**src/rtl/pdl_if.sv**
```systemverilog
// Trigger/program/pulse bundle for the pdl delay line; master drives trigger and timing, slave returns delay_out.
interface pdl_if #(
  parameter int WIDTH = 32
);
  logic             trigger;
  logic [WIDTH-1:0] wb;
  logic [WIDTH-1:0] dl;
  logic             delay_out;

  modport master (output trigger, output wb, output dl, input delay_out);
  modport slave  (input trigger, input wb, input dl, output delay_out);
endinterface

```
**src/rtl/pdl.sv**
```systemverilog
// Programmable pulse delay line: rising trigger edge -> wait dl cycles -> wb-cycle pulse on delay_out.
// Define PDL_RETRIGGER_EN to let edges during DELAY/PULSE restart the sequence.
module pdl #(
  parameter int WIDTH = 32
) (
  input  logic clk,
  input  logic reset,
  pdl_if.slave bus
);
  typedef enum logic [1:0] {IDLE, DELAY, PULSE} state_t;

  state_t           state_q, state_d, start_state;
  logic [WIDTH-1:0] dcnt_q, dcnt_d;
  logic [WIDTH-1:0] wcnt_q, wcnt_d;
  logic             trig_q;
  logic             out_q;
  logic             rise;
  logic             accept;

  assign rise = bus.trigger & ~trig_q;

`ifdef PDL_RETRIGGER_EN
  assign accept = rise;
`else
  assign accept = rise && (state_q == IDLE);
`endif

  // A zero delay goes straight to the pulse; zero width produces nothing at all.
  always_comb begin
    start_state = IDLE;
    if (bus.dl != '0) begin
      start_state = DELAY;
    end else if (bus.wb != '0) begin
      start_state = PULSE;
    end
  end

  always_comb begin
    state_d = state_q;
    dcnt_d  = dcnt_q;
    wcnt_d  = wcnt_q;
    case (state_q)
      DELAY: begin
        dcnt_d = dcnt_q - WIDTH'(1);
        if (dcnt_d == '0) begin
          state_d = (wcnt_q != '0) ? PULSE : IDLE;
        end
      end
      PULSE: begin
        wcnt_d = wcnt_q - WIDTH'(1);
        if (wcnt_d == '0) begin
          state_d = IDLE;
        end
      end
      default: state_d = state_q;
    endcase
    if (accept) begin
      state_d = start_state;
      dcnt_d  = bus.dl;
      wcnt_d  = bus.wb;
    end
  end

  // trig_q resets high so a trigger held across reset release is not an edge.
  always_ff @(posedge clk or posedge reset) begin
    if (reset) begin
      state_q <= IDLE;
      dcnt_q  <= '0;
      wcnt_q  <= '0;
      trig_q  <= 1'b1;
      out_q   <= 1'b0;
    end else begin
      state_q <= state_d;
      dcnt_q  <= dcnt_d;
      wcnt_q  <= wcnt_d;
      trig_q  <= bus.trigger;
      out_q   <= (state_q == PULSE);
    end
  end

  assign bus.delay_out = out_q;
endmodule

```
**src/flat_wrapper.sv**
```systemverilog
// flat-port wrapper written by rule: the top's interface ports become plain ports
module pdl_flat 
#(
  parameter int WIDTH = 32
)
  (clk, reset, bus_trigger, bus_wb, bus_dl, bus_delay_out);
  pdl_if #(.WIDTH(WIDTH)) bus_i ();
  input  logic clk;
  input  logic reset;
  input wire logic [$bits(bus_i.trigger)-1:0] bus_trigger;
  input wire logic [$bits(bus_i.wb)-1:0] bus_wb;
  input wire logic [$bits(bus_i.dl)-1:0] bus_dl;
  output wire logic [$bits(bus_i.delay_out)-1:0] bus_delay_out;
  assign bus_i.trigger = bus_trigger;
  assign bus_i.wb = bus_wb;
  assign bus_i.dl = bus_dl;
  assign bus_delay_out = bus_i.delay_out;
  pdl #(.WIDTH(WIDTH)) u_core (.clk(clk), .reset(reset), .bus(bus_i));
endmodule
```
**config.mk**
```make
export PLATFORM = ihp-sg13g2
export DESIGN_NAME = pdl_flat
export DESIGN_NICKNAME = d
export VERILOG_FILES = /design/src/rtl/pdl_if.sv /design/src/rtl/pdl.sv /design/src/flat_wrapper.sv
export SDC_FILE = /design/constraint.sdc
export NUM_CORES = 1
export LEC_CHECK = 0
export ABC_AREA = 0
export BUFFER_PORTS_ARGS = -buffer_cell sg13g2_buf_1
export CAP_MARGIN = 20
export CORE_MARGIN = 24
export CORE_UTILIZATION = 25
export DETAILED_ROUTE_END_ITERATION = 8
export SYNTH_ARGS = -nofsm -noshare
export SYNTH_HDL_FRONTEND = slang
export SYNTH_SLANG_ARGS = --single-unit
```
**constraint.sdc**
```tcl
create_clock -name clk -period 2.2 [get_ports clk]
set_input_delay 0.22 -clock clk [delete_from_list [all_inputs] [get_ports clk]]
set_output_delay 0.22 -clock clk [all_outputs]
set_load 0.02 [all_outputs]
```
## Yosys cells after proc, flatten, opt, wreduce, memory -nomap -nowiden

Cells that the tools add are included.

- Input bits: 67
- Output and inout port bits: 1
- Register bits after elaboration: 68
- Logic and storage cells: 35

- Eq/ne operators: 4
- Mux-type cells: 11
- Bitwise gates (word level): 2
- Reductions and logical operators: 11
- Add/subtract/negate cells: 2

Operators with widths:

| kind | count |
|---|---|
| two-way mux 32 bit | 4 |
| nonzero test 32 bit | 3 |
| zero test 32 bit | 2 |
| subtractor 32 x 1 -> 32 bit (second input constant) | 2 |
| two-way mux 2 bit | 6 |
| inequality test 3 x 1 -> 1 bit (second input constant) | 2 |
| case mux 2 bit (2 select lines) | 1 |
| nonzero test 2 bit | 2 |
| AND reduction 3 bit | 1 |
| nonzero test 3 bit | 1 |
| == test 2 x 1 -> 1 bit (second input constant) | 1 |
| == test 2 bit (second input constant) | 1 |
| zero test 2 bit | 1 |
| AND 1 bit | 1 |
| logical AND 1 bit | 1 |
| NOT 1 bit | 1 |

## Logic depth before layout (Yosys ltp)

Gate-level depths: netlist (run 1).

- Depth after elaboration: 5
- Depth in mapped cells: 9
- Gate-level depth less buffers: 7

## Least setup slack after synthesis (run 1)

No wires, ideal clock.

- Path kind: flip-flop to flip-flop
- From: register u_core.state_q[0]
- To: register u_core.dcnt_q[9]
- Arrival: 1.161 ns
- Period minus slack after synthesis: 1.290 ns
- Setup time: 0.129 ns
- Required time: 2.071 ns
- Cell stages (with the launch flop): 9
- Buffers on the path: 2
- Setup slack: 0.910 ns
- Cell sequence: dfrbpq_1 > nor2b_1 > buf_4 > nand4_1 > or2_1 > buf_2 > nor4_1 > xnor2_1 > a21oi_1

- Cells in the longest elaborated chain, start to end: 3
- Elaborated cells between the ends (all ways): 5
- Classes of those cells: 1 x eq/ne; 1 x mux; 3 x reduce/logical

RTL lines:

| what | RTL line | text |
|---|---|---|
| from (decl) | pdl.sv:12 | `state_t state_q, state_d, start_state;` |
| from (signal assigned) | pdl.sv:73 | `state_q <= state_d;` |
| zero test 2 bit | pdl.sv:25 | `assign accept = rise && (state_q == IDLE);` |
| logical AND 1 bit | pdl.sv:25 |  |
| two-way mux 32 bit or nonzero test 2 bit (tied branches) | -- |  |
| to (signal assigned) | pdl.sv:74 | `dcnt_q <= dcnt_d;` |
| to (decl) | pdl.sv:13 | `logic [WIDTH-1:0] dcnt_q, dcnt_d;` |

Parallel ways exist; a longest one is shown, timed or not.
A chain may end at the register's enable or synchronous reset.

## Final worst setup path (run 1)

- From: register u_core.dcnt_q[6]
- To: register u_core.dcnt_q[25]

- Cells in the longest elaborated chain, start to end: 3

RTL lines:

| what | RTL line | text |
|---|---|---|
| subtractor 32 x 1 -> 32 bit | pdl.sv:44 | `dcnt_d = dcnt_q - WIDTH'(1);` |
| two-way mux 32 bit | pdl.sv:42 | `case (state_q)` |
| two-way mux 32 bit | pdl.sv:57 | `if (accept) begin` |

No other way between the ends. The select of a mux whose other input is x is not followed.

==> key figures, run 1 <==
Finish
  – Final instance area: roughly 0.0084 mm2
  – Final core occ: 0.300
  – Fillcell total: around 1,900
  – Net count reported at finish: ~630
  – Layout cell share with drive strength beyond 1: 0.0455
  – Syn-to-layout area delta: 17.7%
  – # diodes: 0
  – Final cell count without fillers: around 570
  – Register area: approximately 0.0033 mm2
  – Multi-input logic area: between 0.003 and 0.004 mm2

Global route
  – Gr busiest metal: Metal2
  – GR Util Metal3: 0.0759
  – Initial antenna violation count: 0
  – Pin count of the biggest net entering global routing: 17
  – First-pass GRT wire length: approximately 26,000 um
  – Global-route usage over all layers: 0.0474
  – Vias in the first global route: 3,781
  – Metal2 usage: 0.118
  – GR Util Metal4: 0
  – Remaining global-route overflow: 0

Clock tree
  – Num CTS Buffers: 17
  – Sinks on Clock Net: just under 70
  – Post-cts sizing count: 0
  – Clock buffer depth: 2
  – Root Driver: buf_8
  – # Post-CTS Setup Buffers: 0
  – CTS tree: built
  – CTS Hold Bufs: 0
  – Htree depth: 4
  – Clk Latency, worst-skew pair: ~300 ps
  – Worst-path clk slew: 30 ps

Route
  – Total Wirelength: ~16,000 um
  – DR iter-0 viols: roughly 240
  – Wire per inst: 28.8 um
  – DR vias: between 3,000 and 4,000
  – Drt first pass iters: 5
  – DRT antenna net count: 0
  – DRC: 0
  – Vias/cell: ~6.4

Floorplanning
  – Core Area: roughly 0.028 mm2
  – Die Y: 217 um
  – Die area: between 0.04 and 0.05 mm2
  – Floorplan row count: 44
  – Io pins: between 60 and 70
  – Initial Util: 0.255
  – Chip width: 217 um
  – TAP cells: 0

Worst hold path
  – Worst hold start: bus_trigger
  – End of the worst hold path: u_core.trig_q
  – Worst hold stages: 2
  – Worst Hold Class: input port to register

STA
  – Final hold vios: 0
  – Final period util: 0.740
  – Final Skew: roughly 11 ps
  – Max-fanout violation count: 1
  – Worst-margin pin slew: between 300 and 400 ps
  – Final Hold Slack: 70.5 ps
  – Final min period: 1630 ps
  – Post-route setup TNS: 0 ps
  – Fmax achieved: 0.615 GHz
  – Slew headroom: 0.846
  – Setup-failing EPs final: 0
  – RSZ-0062 raised after global routing: no
  – Slew Viols, Final: 0
  – Setup WS post-layout: 573 ps

Logic synthesis
  – Synth Area per Inst: between 15 and 20 um2
  – Register area share after synthesis: 0.464
  – Synth area leader: dfrbpq_1
  – Synth Warn #: 1
  – Top cells by area, synth: dfrbpq_1, nand2_1, o21ai_1, nor4_1, nand3_1
  – Area share of the largest cell type after synthesis: 0.464
  – Post-Syn Area: 0.00717 mm2
  – Post-Syn Instances: roughly 470
  – Syn Nets: 540
  – Flops & latches, synth: 68
  – Yosys cell types: 34
  – Ys flop type: dfrbpq_1

Critical path
  – Worst path cell trace: nor4_2 -> nand4_1 -> nor4_2 -> nand3b_1 -> nand3_1 -> nand3_1
  – Worst R2R Start: u_core.dcnt_q[6]
  – Critical path origin: u_core.dcnt_q[6]
  – Reg2reg path depth: 6
  – Arrival @ worst endpoint: ~1800 ps
  – Max FO, Critical Path: 8
  – Critical Path Source Type: register
  – Slowest CP cell: nor4_2
  – Flop-to-flop setup slack: between 500 and 600 ps
  – Worst path max stage delay: a little over 400 ps
  – Largest delay share family, worst path: simple AND/OR/NAND/NOR gates
  – Worst endpoint required time: roughly 2400 ps
  – CP endpoint kind: register
  – WP depth: 6
  – Critical path class: register to register
  – Worst path buffer plus inverter count: 0
  – Worst R2R End: u_core.dcnt_q[25]

Power
  – Pleak: around 1300 nW
  – Sw Pwr: 0.505 mW
  – Clock share of power: 0.489
  – Pwr/cell area: about 380 mW/mm2
  – Maximum VDD drop: 12,900 uV
  – Combinational share of power: 0.020
  – Switching part of the total: 0.158
  – Internal power: 2.70 mW
  – Reg power frac: 0.491
  – Total power: ~3.2 mW

Placed design
  – Dpl cells: between 500 and 600
  – DP Worst Slack: a little under 600 ps
  – GP Congestion: 0.504
  – Cell Area, Placed: 0.00763 mm2
  – Hpwl dp: approximately 13,000 um
  – Number of I/O port buffers: 67

Run
  – Max-cap violations: 0

Outcome
  – Failing checks: fanout limit
  – Result of the run: complete, but fails checks
-- logic make-up (layout without fill, tap and decap cells) --
group / Yosys count / in the layout / share of synthesized area
mux: 3 / 3 / 0.00759
buf+inv: 52 / 151 / 0.0546
flops: 68 / 68 / 0.464
compound gates: 105 / 105 / 0.145
simple gates: 230 / 230 / 0.298
xor+xnor: 15 / 15 / 0.0304
-- how the worst max path moves through the flow --
| stage | end | slack [ps] |
|---|---|---|
| after floorplan | u_core.bus.delay_out | 580 |
| after global placement | u_core.dcnt_q[25] | 630 |
| after detailed placement | u_core.dcnt_q[25] | 580 |
| after CTS | u_core.dcnt_q[25] | 570 |
| after global routing | u_core.dcnt_q[25] | 380 |
| final | u_core.dcnt_q[25] | 570 |
-- power groups by stage --
stage,clock [mW],sequential (mW),combinational [mW]
3_5_place_dp,0,1.59,0.0659
4_1_cts,1.59,1.57,0.0664
2_1_floorplan,0,1.59,0.0148
3_3_place_gp,0,1.59,0.0656
6_report,1.57,1.57,0.0653
5_1_grt,1.64,1.57,0.0741
-- registers in the layout, indices dropped and copies added, names as in the netlist --
signal	flops
u_core.trig_q	1
u_core.dcnt_q	32
u_core.state_q	2
u_core.bus.delay_out	1
u_core.wcnt_q	32
-- final cells by class --
cell class              count  share of cell area
clock inverters            12             0.00774
multi-input cells         353               0.409
flip-flops and latches     68               0.395
inverters                  23              0.0148
repair buffers             99              0.0851
clock buffers              17              0.0888
-- routing by layer --
layer   up-vias  part of all wire  wire length (um)
Metal1     1935                 -                 -
Metal2     1684              0.53              8730
Metal3       64              0.45              7380
Metal4        0             0.020               333
Metal5        -                 0                 0
-- synth_stat cells, drive strengths merged, types with 6 or more instances --
library cell,instances
a21oi,24
a221oi,8
a22oi,16
buf,29
dfrbpq,68
inv,23
nand2,71
nand2b,8
nand3,27
nand3b,7
nand4,7
nor2,29
nor2b,9
nor3,20
nor4,30
o21ai,52
xnor2,6
xor2,9
-- cell usage in the layout (no fill, tap or decap), types with 4 or more instances in the layout --
cell,Yosys,final
buf_1,20,99
nand2_1,69,69
dfrbpq_1,68,68
o21ai_1,52,52
inv_1,23,35
nor2_1,29,29
nand3_1,27,27
nor4_1,26,26
a21oi_1,24,24
nor3_1,19,19
a22oi_1,16,16
buf_16,0,16
nor2b_1,9,9
xor2_1,9,9
nand2b_1,8,8
a221oi_1,8,8
nand3b_1,7,7
nand4_1,7,7
xnor2_1,6,6
a21o_1,5,5
and3_1,4,4
nor4_2,4,4
or3_1,4,4
or4_1,4,4
No activity file was read; power rests on OpenSTA's default activity.
==> run 2, diff against run 1 <==
==> constraint.sdc (replaced) <==
create_clock -name clk -period 1.6 [get_ports clk]
set_input_delay 0.16 -clock clk [delete_from_list [all_inputs] [get_ports clk]]
set_output_delay 0.16 -clock clk [all_outputs]
set_load 0.02 [all_outputs]
==> key figures, run 2 (synthesized netlist as in run 1, its figures left out) <==
Outcome
  – Result of the run: complete, but fails checks
  – Failing checks: fanout limit

Global route
  – First-pass GRT wire length: 25,300 um (-1.3%)
  – Pin count of the biggest net entering global routing: 17 (unchanged)
  – Vias in the first global route: 3,813 (+0.85%)
  – Remaining global-route overflow: 0 (unchanged)
  – Initial antenna violation count: 0 (unchanged)
  – Global-route usage over all layers: 0.0471 (-0.000325)

Power
  – Reg power frac: 0.492 (about the same)
  – Switching part of the total: 0.155 (-0.00260)
  – Pwr/cell area: 508 mW/mm2 (+34%)
  – Pleak: 1250 nW (-1.6%)
  – Clock share of power: 0.487 (-0.002)
  – Internal power: 3.72 mW (+38%)
  – Combinational share of power: 0.022 (+0.002)
  – Maximum VDD drop: 7870 uV (-39%)
  – Sw Pwr: 0.682 mW (+35%)

Route
  – DR iter-0 viols: 276 (+16%)
  – Metal4 wire len: 352 um (+5.7%)
  – Wire per inst: 27.7 um (-3.8%)
  – DRT antenna net count: 0 (unchanged)
  – Top Metal Used: Metal5
  – DRC: 0 (unchanged)
  – Total Wirelength: 16,500 um (about the same)
  – Vias/cell: 6.35 (-1.4%)
  – DR vias: 3,778 (+2.6%)
  – Metal2 WL: 8780 um (+0.62%)
  – Metal3 WL post-DR: 7310 um (-0.96%)
  – Drt first pass iters: 5 (unchanged)

STA
  – Final period util: 0.933 (+0.193)
  – Final hold vios: 0 (unchanged)
  – Slew headroom: 0.851 (+0.00568)
  – Final Skew: 15.0 ps (+4.16 ps)
  – Max-fanout violation count: 1 (unchanged)
  – Setup WS post-layout: 108 ps (-465 ps)
  – Final Hold Slack: 14.1 ps (-56.4 ps)
  – Final min period: 1490 ps (-135 ps)
  – Worst-margin pin slew: 373 ps (-14.2 ps)
  – Setup-failing EPs final: 0 (unchanged)
  – Fmax achieved: 0.670 GHz (+9.1%)
  – Slew Viols, Final: 0 (unchanged)

Finish
  – Final core occ: 0.308 (+0.00762)
  – Commonest non-fill, non-tap cells in the layout: buf_1, nand2_1, dfrbpq_1
  – Layout cell share with drive strength beyond 1: 0.0487 (+0.00328)
  – Syn-to-layout area delta: 20.6%
  – Most common cell after layout, fill and taps aside: buf_1
  – Multi-input logic area: 0.00345 mm2 (unchanged)
  – Final cell count without fillers: 595 (+4.0%)
  – Net count reported at finish: 652 (+3.7%)
  – Fillcell total: 1,915 (+1.5%)
  – # diodes: 0 (unchanged)
  – Register area: 0.00333 mm2 (unchanged)
  – Regs by FF count: u_core.dcnt_q x32, u_core.wcnt_q x32, u_core.state_q x2
  – Final instance area: 0.00865 mm2 (+2.5%)

Critical path
  – Flop-to-flop setup slack: 110 ps (-460 ps)
  – Arrival @ worst endpoint: 1660 ps (-140 ps)
  – Worst R2R End: u_core.dcnt_q[29]
  – Worst endpoint required time: 1770 ps (-610 ps)
  – CP endpoint kind: register
  – Reg2reg path depth: 7 (+1)
  – Max FO, Critical Path: 4 (-4)
  – Critical Path Source Type: register
  – Critical path class: register to register
  – Crit path to: u_core.dcnt_q[29]
  – Critical path origin: u_core.dcnt_q[2]
  – Worst R2R Start: u_core.dcnt_q[2]

Placed design
  – Number of I/O port buffers: 67 (unchanged)
  – DP Worst Slack: 126 ps (-451 ps)
  – Hpwl dp: 13,300 um (+1.2%)
  – Cell Area, Placed: 0.00776 mm2 (+1.8%)
  – Dpl cells: 561 (+3.3%)
  – GP Congestion: 0.499 (-1.0%)

Floorplanning
  – Die Y: 217 um (unchanged)
  – Chip width: 217 um (unchanged)
  – Die area: 0.0473 mm2 (unchanged)
  – TAP cells: 0 (unchanged)
  – Initial Util: 0.255 (unchanged)
  – Core Area: 0.0281 mm2 (unchanged)
  – Floorplan row count: 44 (unchanged)
  – Io pins: 68 (unchanged)

Clock tree
  – Num CTS Buffers: 17 (unchanged)
  – Clock buffer depth: 2 (unchanged)
  – CTS tree: built
  – Worst-path clk slew: 30 ps (about the same)
  – Sinks on Clock Net: 68 (unchanged)
  – Htree depth: 4 (unchanged)
  – Root Driver: buf_8
  – Clk Latency, worst-skew pair: 300 ps (about the same)

Run
  – Max-cap violations: 0 (unchanged)

Worst hold path
  – Worst Hold Class: input port to register
  – Worst hold start: bus_trigger
run 2: cell types whose count changed in the layout (fill, tap and decap cells not counted):
cell	previous run	this run
buf_1	99	115
buf_4	0	1
buf_2	0	2
dlygate4sd3_1	0	4
run 2: metal layers:
layer   vias to the layer above  GRT usage
Metal1                     1978          -
Metal4                        3          0
Metal5                        -          0
Metal3                       81     0.0749
Metal2                     1716      0.118
run 2: worst min-delay path by stage:
stage	cells after the start	to	slack (ps)
after floorplan	1	u_core.trig_q	210
after global placement	2	u_core.dcnt_q[21]	270
after detailed placement	2	u_core.dcnt_q[21]	280
after CTS	2	u_core.trig_q	10
after global routing	3	u_core.wcnt_q[2]	10
final	2	u_core.trig_q	10
run 2: critical path: stages, from the launching register on:
cell and delay, ps:
dfrbpq_1 200, nor4_1 170, nand4_1 310, nor4_2 230
buf_1 140, nand3b_1 120, or3_1 150, nand3_1 40
run 2: what timing repair did:
action                                  4_1_cts  5_1_grt
resized for setup                             0        0
setup buffers                                 0        1
hold endpoints to repair                      0        4
hold buffers                                  0        4
endpoints found under the setup margin        0        2
run 2: layout make-up:
| type | instances | area share |
|---|---|---|
| multi-input cells | 353 | 0.399 |
| flip-flops and latches | 68 | 0.385 |
| repair buffers | 122 | 0.108 |
| clock buffers | 17 | 0.0866 |
| inverters | 23 | 0.0145 |
| clock inverters | 12 | 0.00755 |
run 2: power groups by stage:
| stage | logic, mW | clock network [mW] | registers, mW |
|---|---|---|---|
| final | 0.0957 | 2.14 | 2.16 |
| after CTS | 0.0915 | 2.17 | 2.16 |
| after global placement | 0.0904 | 0 | 2.18 |
| after detailed placement | 0.0913 | 0 | 2.18 |
| after floorplan | 0.0204 | 0 | 2.18 |
| after global routing | 0.108 | 2.26 | 2.16 |
run 2: metrics by stage:
step | total power, mW | setup TNS, ps
2_1_floorplan | 2.20 | 0
3_3_place_gp | 2.27 | 0
3_5_place_dp | 2.27 | 0
4_1_cts | 4.42 | 0
5_1_grt | 4.53 | -162
6_report | 4.40 | 0
==> run 3, diff against run 2 <==
--- a/config.mk
+++ b/config.mk
@@ -11,6 +11,7 @@
 export CORE_MARGIN = 24
 export CORE_UTILIZATION = 25
 export DETAILED_ROUTE_END_ITERATION = 8
+export REMOVE_ABC_BUFFERS = 1
 export SYNTH_ARGS = -nofsm -noshare
 export SYNTH_HDL_FRONTEND = slang
 export SYNTH_SLANG_ARGS = --single-unit
==> key figures, run 3 (synthesized netlist as in run 1, its figures left out) <==
Worst hold path
  – Worst Hold Class: input port to register

Finish
  – Most common cell after layout, fill and taps aside: buf_1
  – Net count reported at finish: 645 (-1.1%)
  – Multi-input logic area: 0.00345 mm2 (unchanged)
  – Register area: 0.00333 mm2 (unchanged)
  – Regs by FF count: u_core.dcnt_q x32, u_core.wcnt_q x32, u_core.state_q x2
  – Final instance area: 0.00858 mm2 (-0.86%)
  – Commonest non-fill, non-tap cells in the layout: buf_1, nand2_1, dfrbpq_1
  – # diodes: 0 (unchanged)
  – Syn-to-layout area delta: 19.6%
  – Layout cell share with drive strength beyond 1: 0.0578 (+0.00908)
  – Fillcell total: 1,908 (-0.37%)

Critical path
  – Worst path max stage delay: 290 ps (-20 ps)
  – Slowest CP cell: and4_1
  – CP endpoint kind: register
  – Reg2reg path depth: 7 (unchanged)
  – Worst endpoint required time: 1770 ps (about the same)
  – Worst R2R Start: u_core.wcnt_q[8]
  – Worst path cell trace: nor4_2 -> and4_1 -> nand4_1 -> buf_1 -> nand3b_1 -> xor2_1 -> o21ai_1
  – Critical Path Source Type: register
  – Max FO, Critical Path: 8 (+4)
  – Flop-to-flop setup slack: 130 ps (+20 ps)
  – Crit path to: u_core.wcnt_q[30]
  – Arrival @ worst endpoint: 1640 ps (-20 ps)
  – WP depth: 7 (unchanged)
  – Critical path origin: u_core.wcnt_q[8]
  – Largest delay share family, worst path: simple AND/OR/NAND/NOR gates
  – Critical path class: register to register
  – Worst path buffer plus inverter count: 1 (unchanged)
  – Worst R2R End: u_core.wcnt_q[30]

Clock tree
  – Root Driver: buf_8
  – Num CTS Buffers: 17 (unchanged)
  – Worst-path clk slew: 30 ps (about the same)
  – CTS tree: built
  – Sinks on Clock Net: 68 (unchanged)
  – Clk Latency, worst-skew pair: 290 ps (about the same)
  – Clock buffer depth: 2 (unchanged)
  – Htree depth: 4 (unchanged)

Route
  – DR iter-0 viols: 197 (-29%)
  – Metal4 wire len: 552 um (+57%)
  – Metal2 WL: 8700 um (-0.90%)
  – Drt first pass iters: 4 (-1)
  – Wire per inst: 27.8 um (+0.59%)
  – Total Wirelength: 16,400 um (-0.59%)
  – Metal3 WL post-DR: 7090 um (-3.0%)
  – Vias/cell: 6.41 (+0.90%)
  – DRC: 0 (unchanged)
  – DR vias: 3,767 (-0.29%)
  – DRT antenna net count: 0 (unchanged)

STA
  – Final min period: 1470 ps (-19.9 ps)
  – Max-fanout violation count: 1 (unchanged)
  – RSZ-0062 raised after global routing: no
  – Slew Viols, Final: 0 (unchanged)
  – Final Hold Slack: 32.0 ps (+17.9 ps)
  – Worst-margin pin slew: 314 ps (-58.8 ps)
  – Final period util: 0.920 (-0.0124)
  – Slew headroom: 0.875 (+0.0234)
  – Setup-failing EPs final: 0 (unchanged)
  – Fmax achieved: 0.679 GHz (+1.4%)
  – Final Skew: 3.55 ps (-11.5 ps)
  – Final hold vios: 0 (unchanged)

Global route
  – First-pass GRT wire length: 25,300 um (-0.14%)
  – Remaining global-route overflow: 0 (unchanged)
  – Initial antenna violation count: 0 (unchanged)
  – Vias in the first global route: 3,911 (+2.6%)
  – Pin count of the biggest net entering global routing: 17 (unchanged)
  – Global-route usage over all layers: 0.0464 (-0.000710)

Outcome
  – Failing checks: fanout limit
  – Result of the run: complete, but fails checks

Floorplanning
  – Io pins: 68 (unchanged)
  – TAP cells: 0 (unchanged)
  – Core Area: 0.0281 mm2 (unchanged)
  – Die Y: 217 um (unchanged)
  – Floorplan row count: 44 (unchanged)
  – Chip width: 217 um (unchanged)
  – Initial Util: 0.255 (unchanged)
  – Die area: 0.0473 mm2 (unchanged)

Placed design
  – Hpwl dp: 13,100 um (-1.6%)
  – GP Congestion: 0.501 (+0.44%)
  – Cell Area, Placed: 0.00774 mm2 (-0.26%)
  – Number of I/O port buffers: 67 (unchanged)

Power
  – Pleak: 1260 nW (+0.68%)
  – Maximum VDD drop: 6550 uV (-17%)
  – Pwr/cell area: 513 mW/mm2 (+0.86%)

Run
  – Max-cap violations: 0 (unchanged)
## run 3: power by group
group / internal (mW) / switching (mW)
Combinational: 0.0341 / 0.0593
Clock: 1.52 / 0.625
Sequential: 2.16 / 0.000368
## run 3: worst min-delay path by stage
stage	slack [ps]	start	cells after the start	end
2_1_floorplan	210	bus_trigger	1	u_core.trig_q
3_3_place_gp	280	u_core.dcnt_q[21]	2	u_core.dcnt_q[21]
3_5_place_dp	280	u_core.dcnt_q[21]	2	u_core.dcnt_q[21]
4_1_cts	10	bus_dl[18]	3	u_core.dcnt_q[18]
5_1_grt	20	bus_dl[18]	3	u_core.dcnt_q[18]
6_report	30	bus_dl[18]	3	u_core.dcnt_q[18]
## run 3: area by class of cell
type	count	area share
multi-input cells	353	0.402
flip-flops and latches	68	0.388
repair buffers	115	0.100
clock buffers	17	0.0873
inverters	23	0.0146
clock inverters	12	0.00761
## run 3: worst register-to-register path, stage by stage (launching register included)
cell and delay, ps:
dfrbpq_1 200, nor4_2 190, and4_1 290, nand4_1 120, buf_1 170, nand3b_1 170, xor2_1 120, o21ai_1 80
## run 3: metal layers
layer,up-vias,part of all wire,track usage
Metal1,1964,-,-
Metal2,1708,0.53,0.118
Metal3,93,0.43,0.0724
Metal4,2,0.034,0.000462
Metal5,-,0.00086,0
## run 3: timing repair
item | in CTS | in global routing
setup endpoints to repair | 0 | 2
resized for setup | 0 | 0
endpoints found under the hold margin | 1 | 0
hold buffers | 1 | 0
setup buffers | 0 | 1
## run 3: through the flow
stage	cells	worst slack [ps]	setup TNS, ps	power [mW]	util
after floorplan	444	-270	-2570	2.20	-
after global placement	557	170	0	2.27	0.275
after CTS	587	113	0	4.44	0.305
after detailed placement	557	131	0	2.27	0.275
after global routing	588	16.1	0	4.51	0.305
final	588	128	0	4.40	0.305
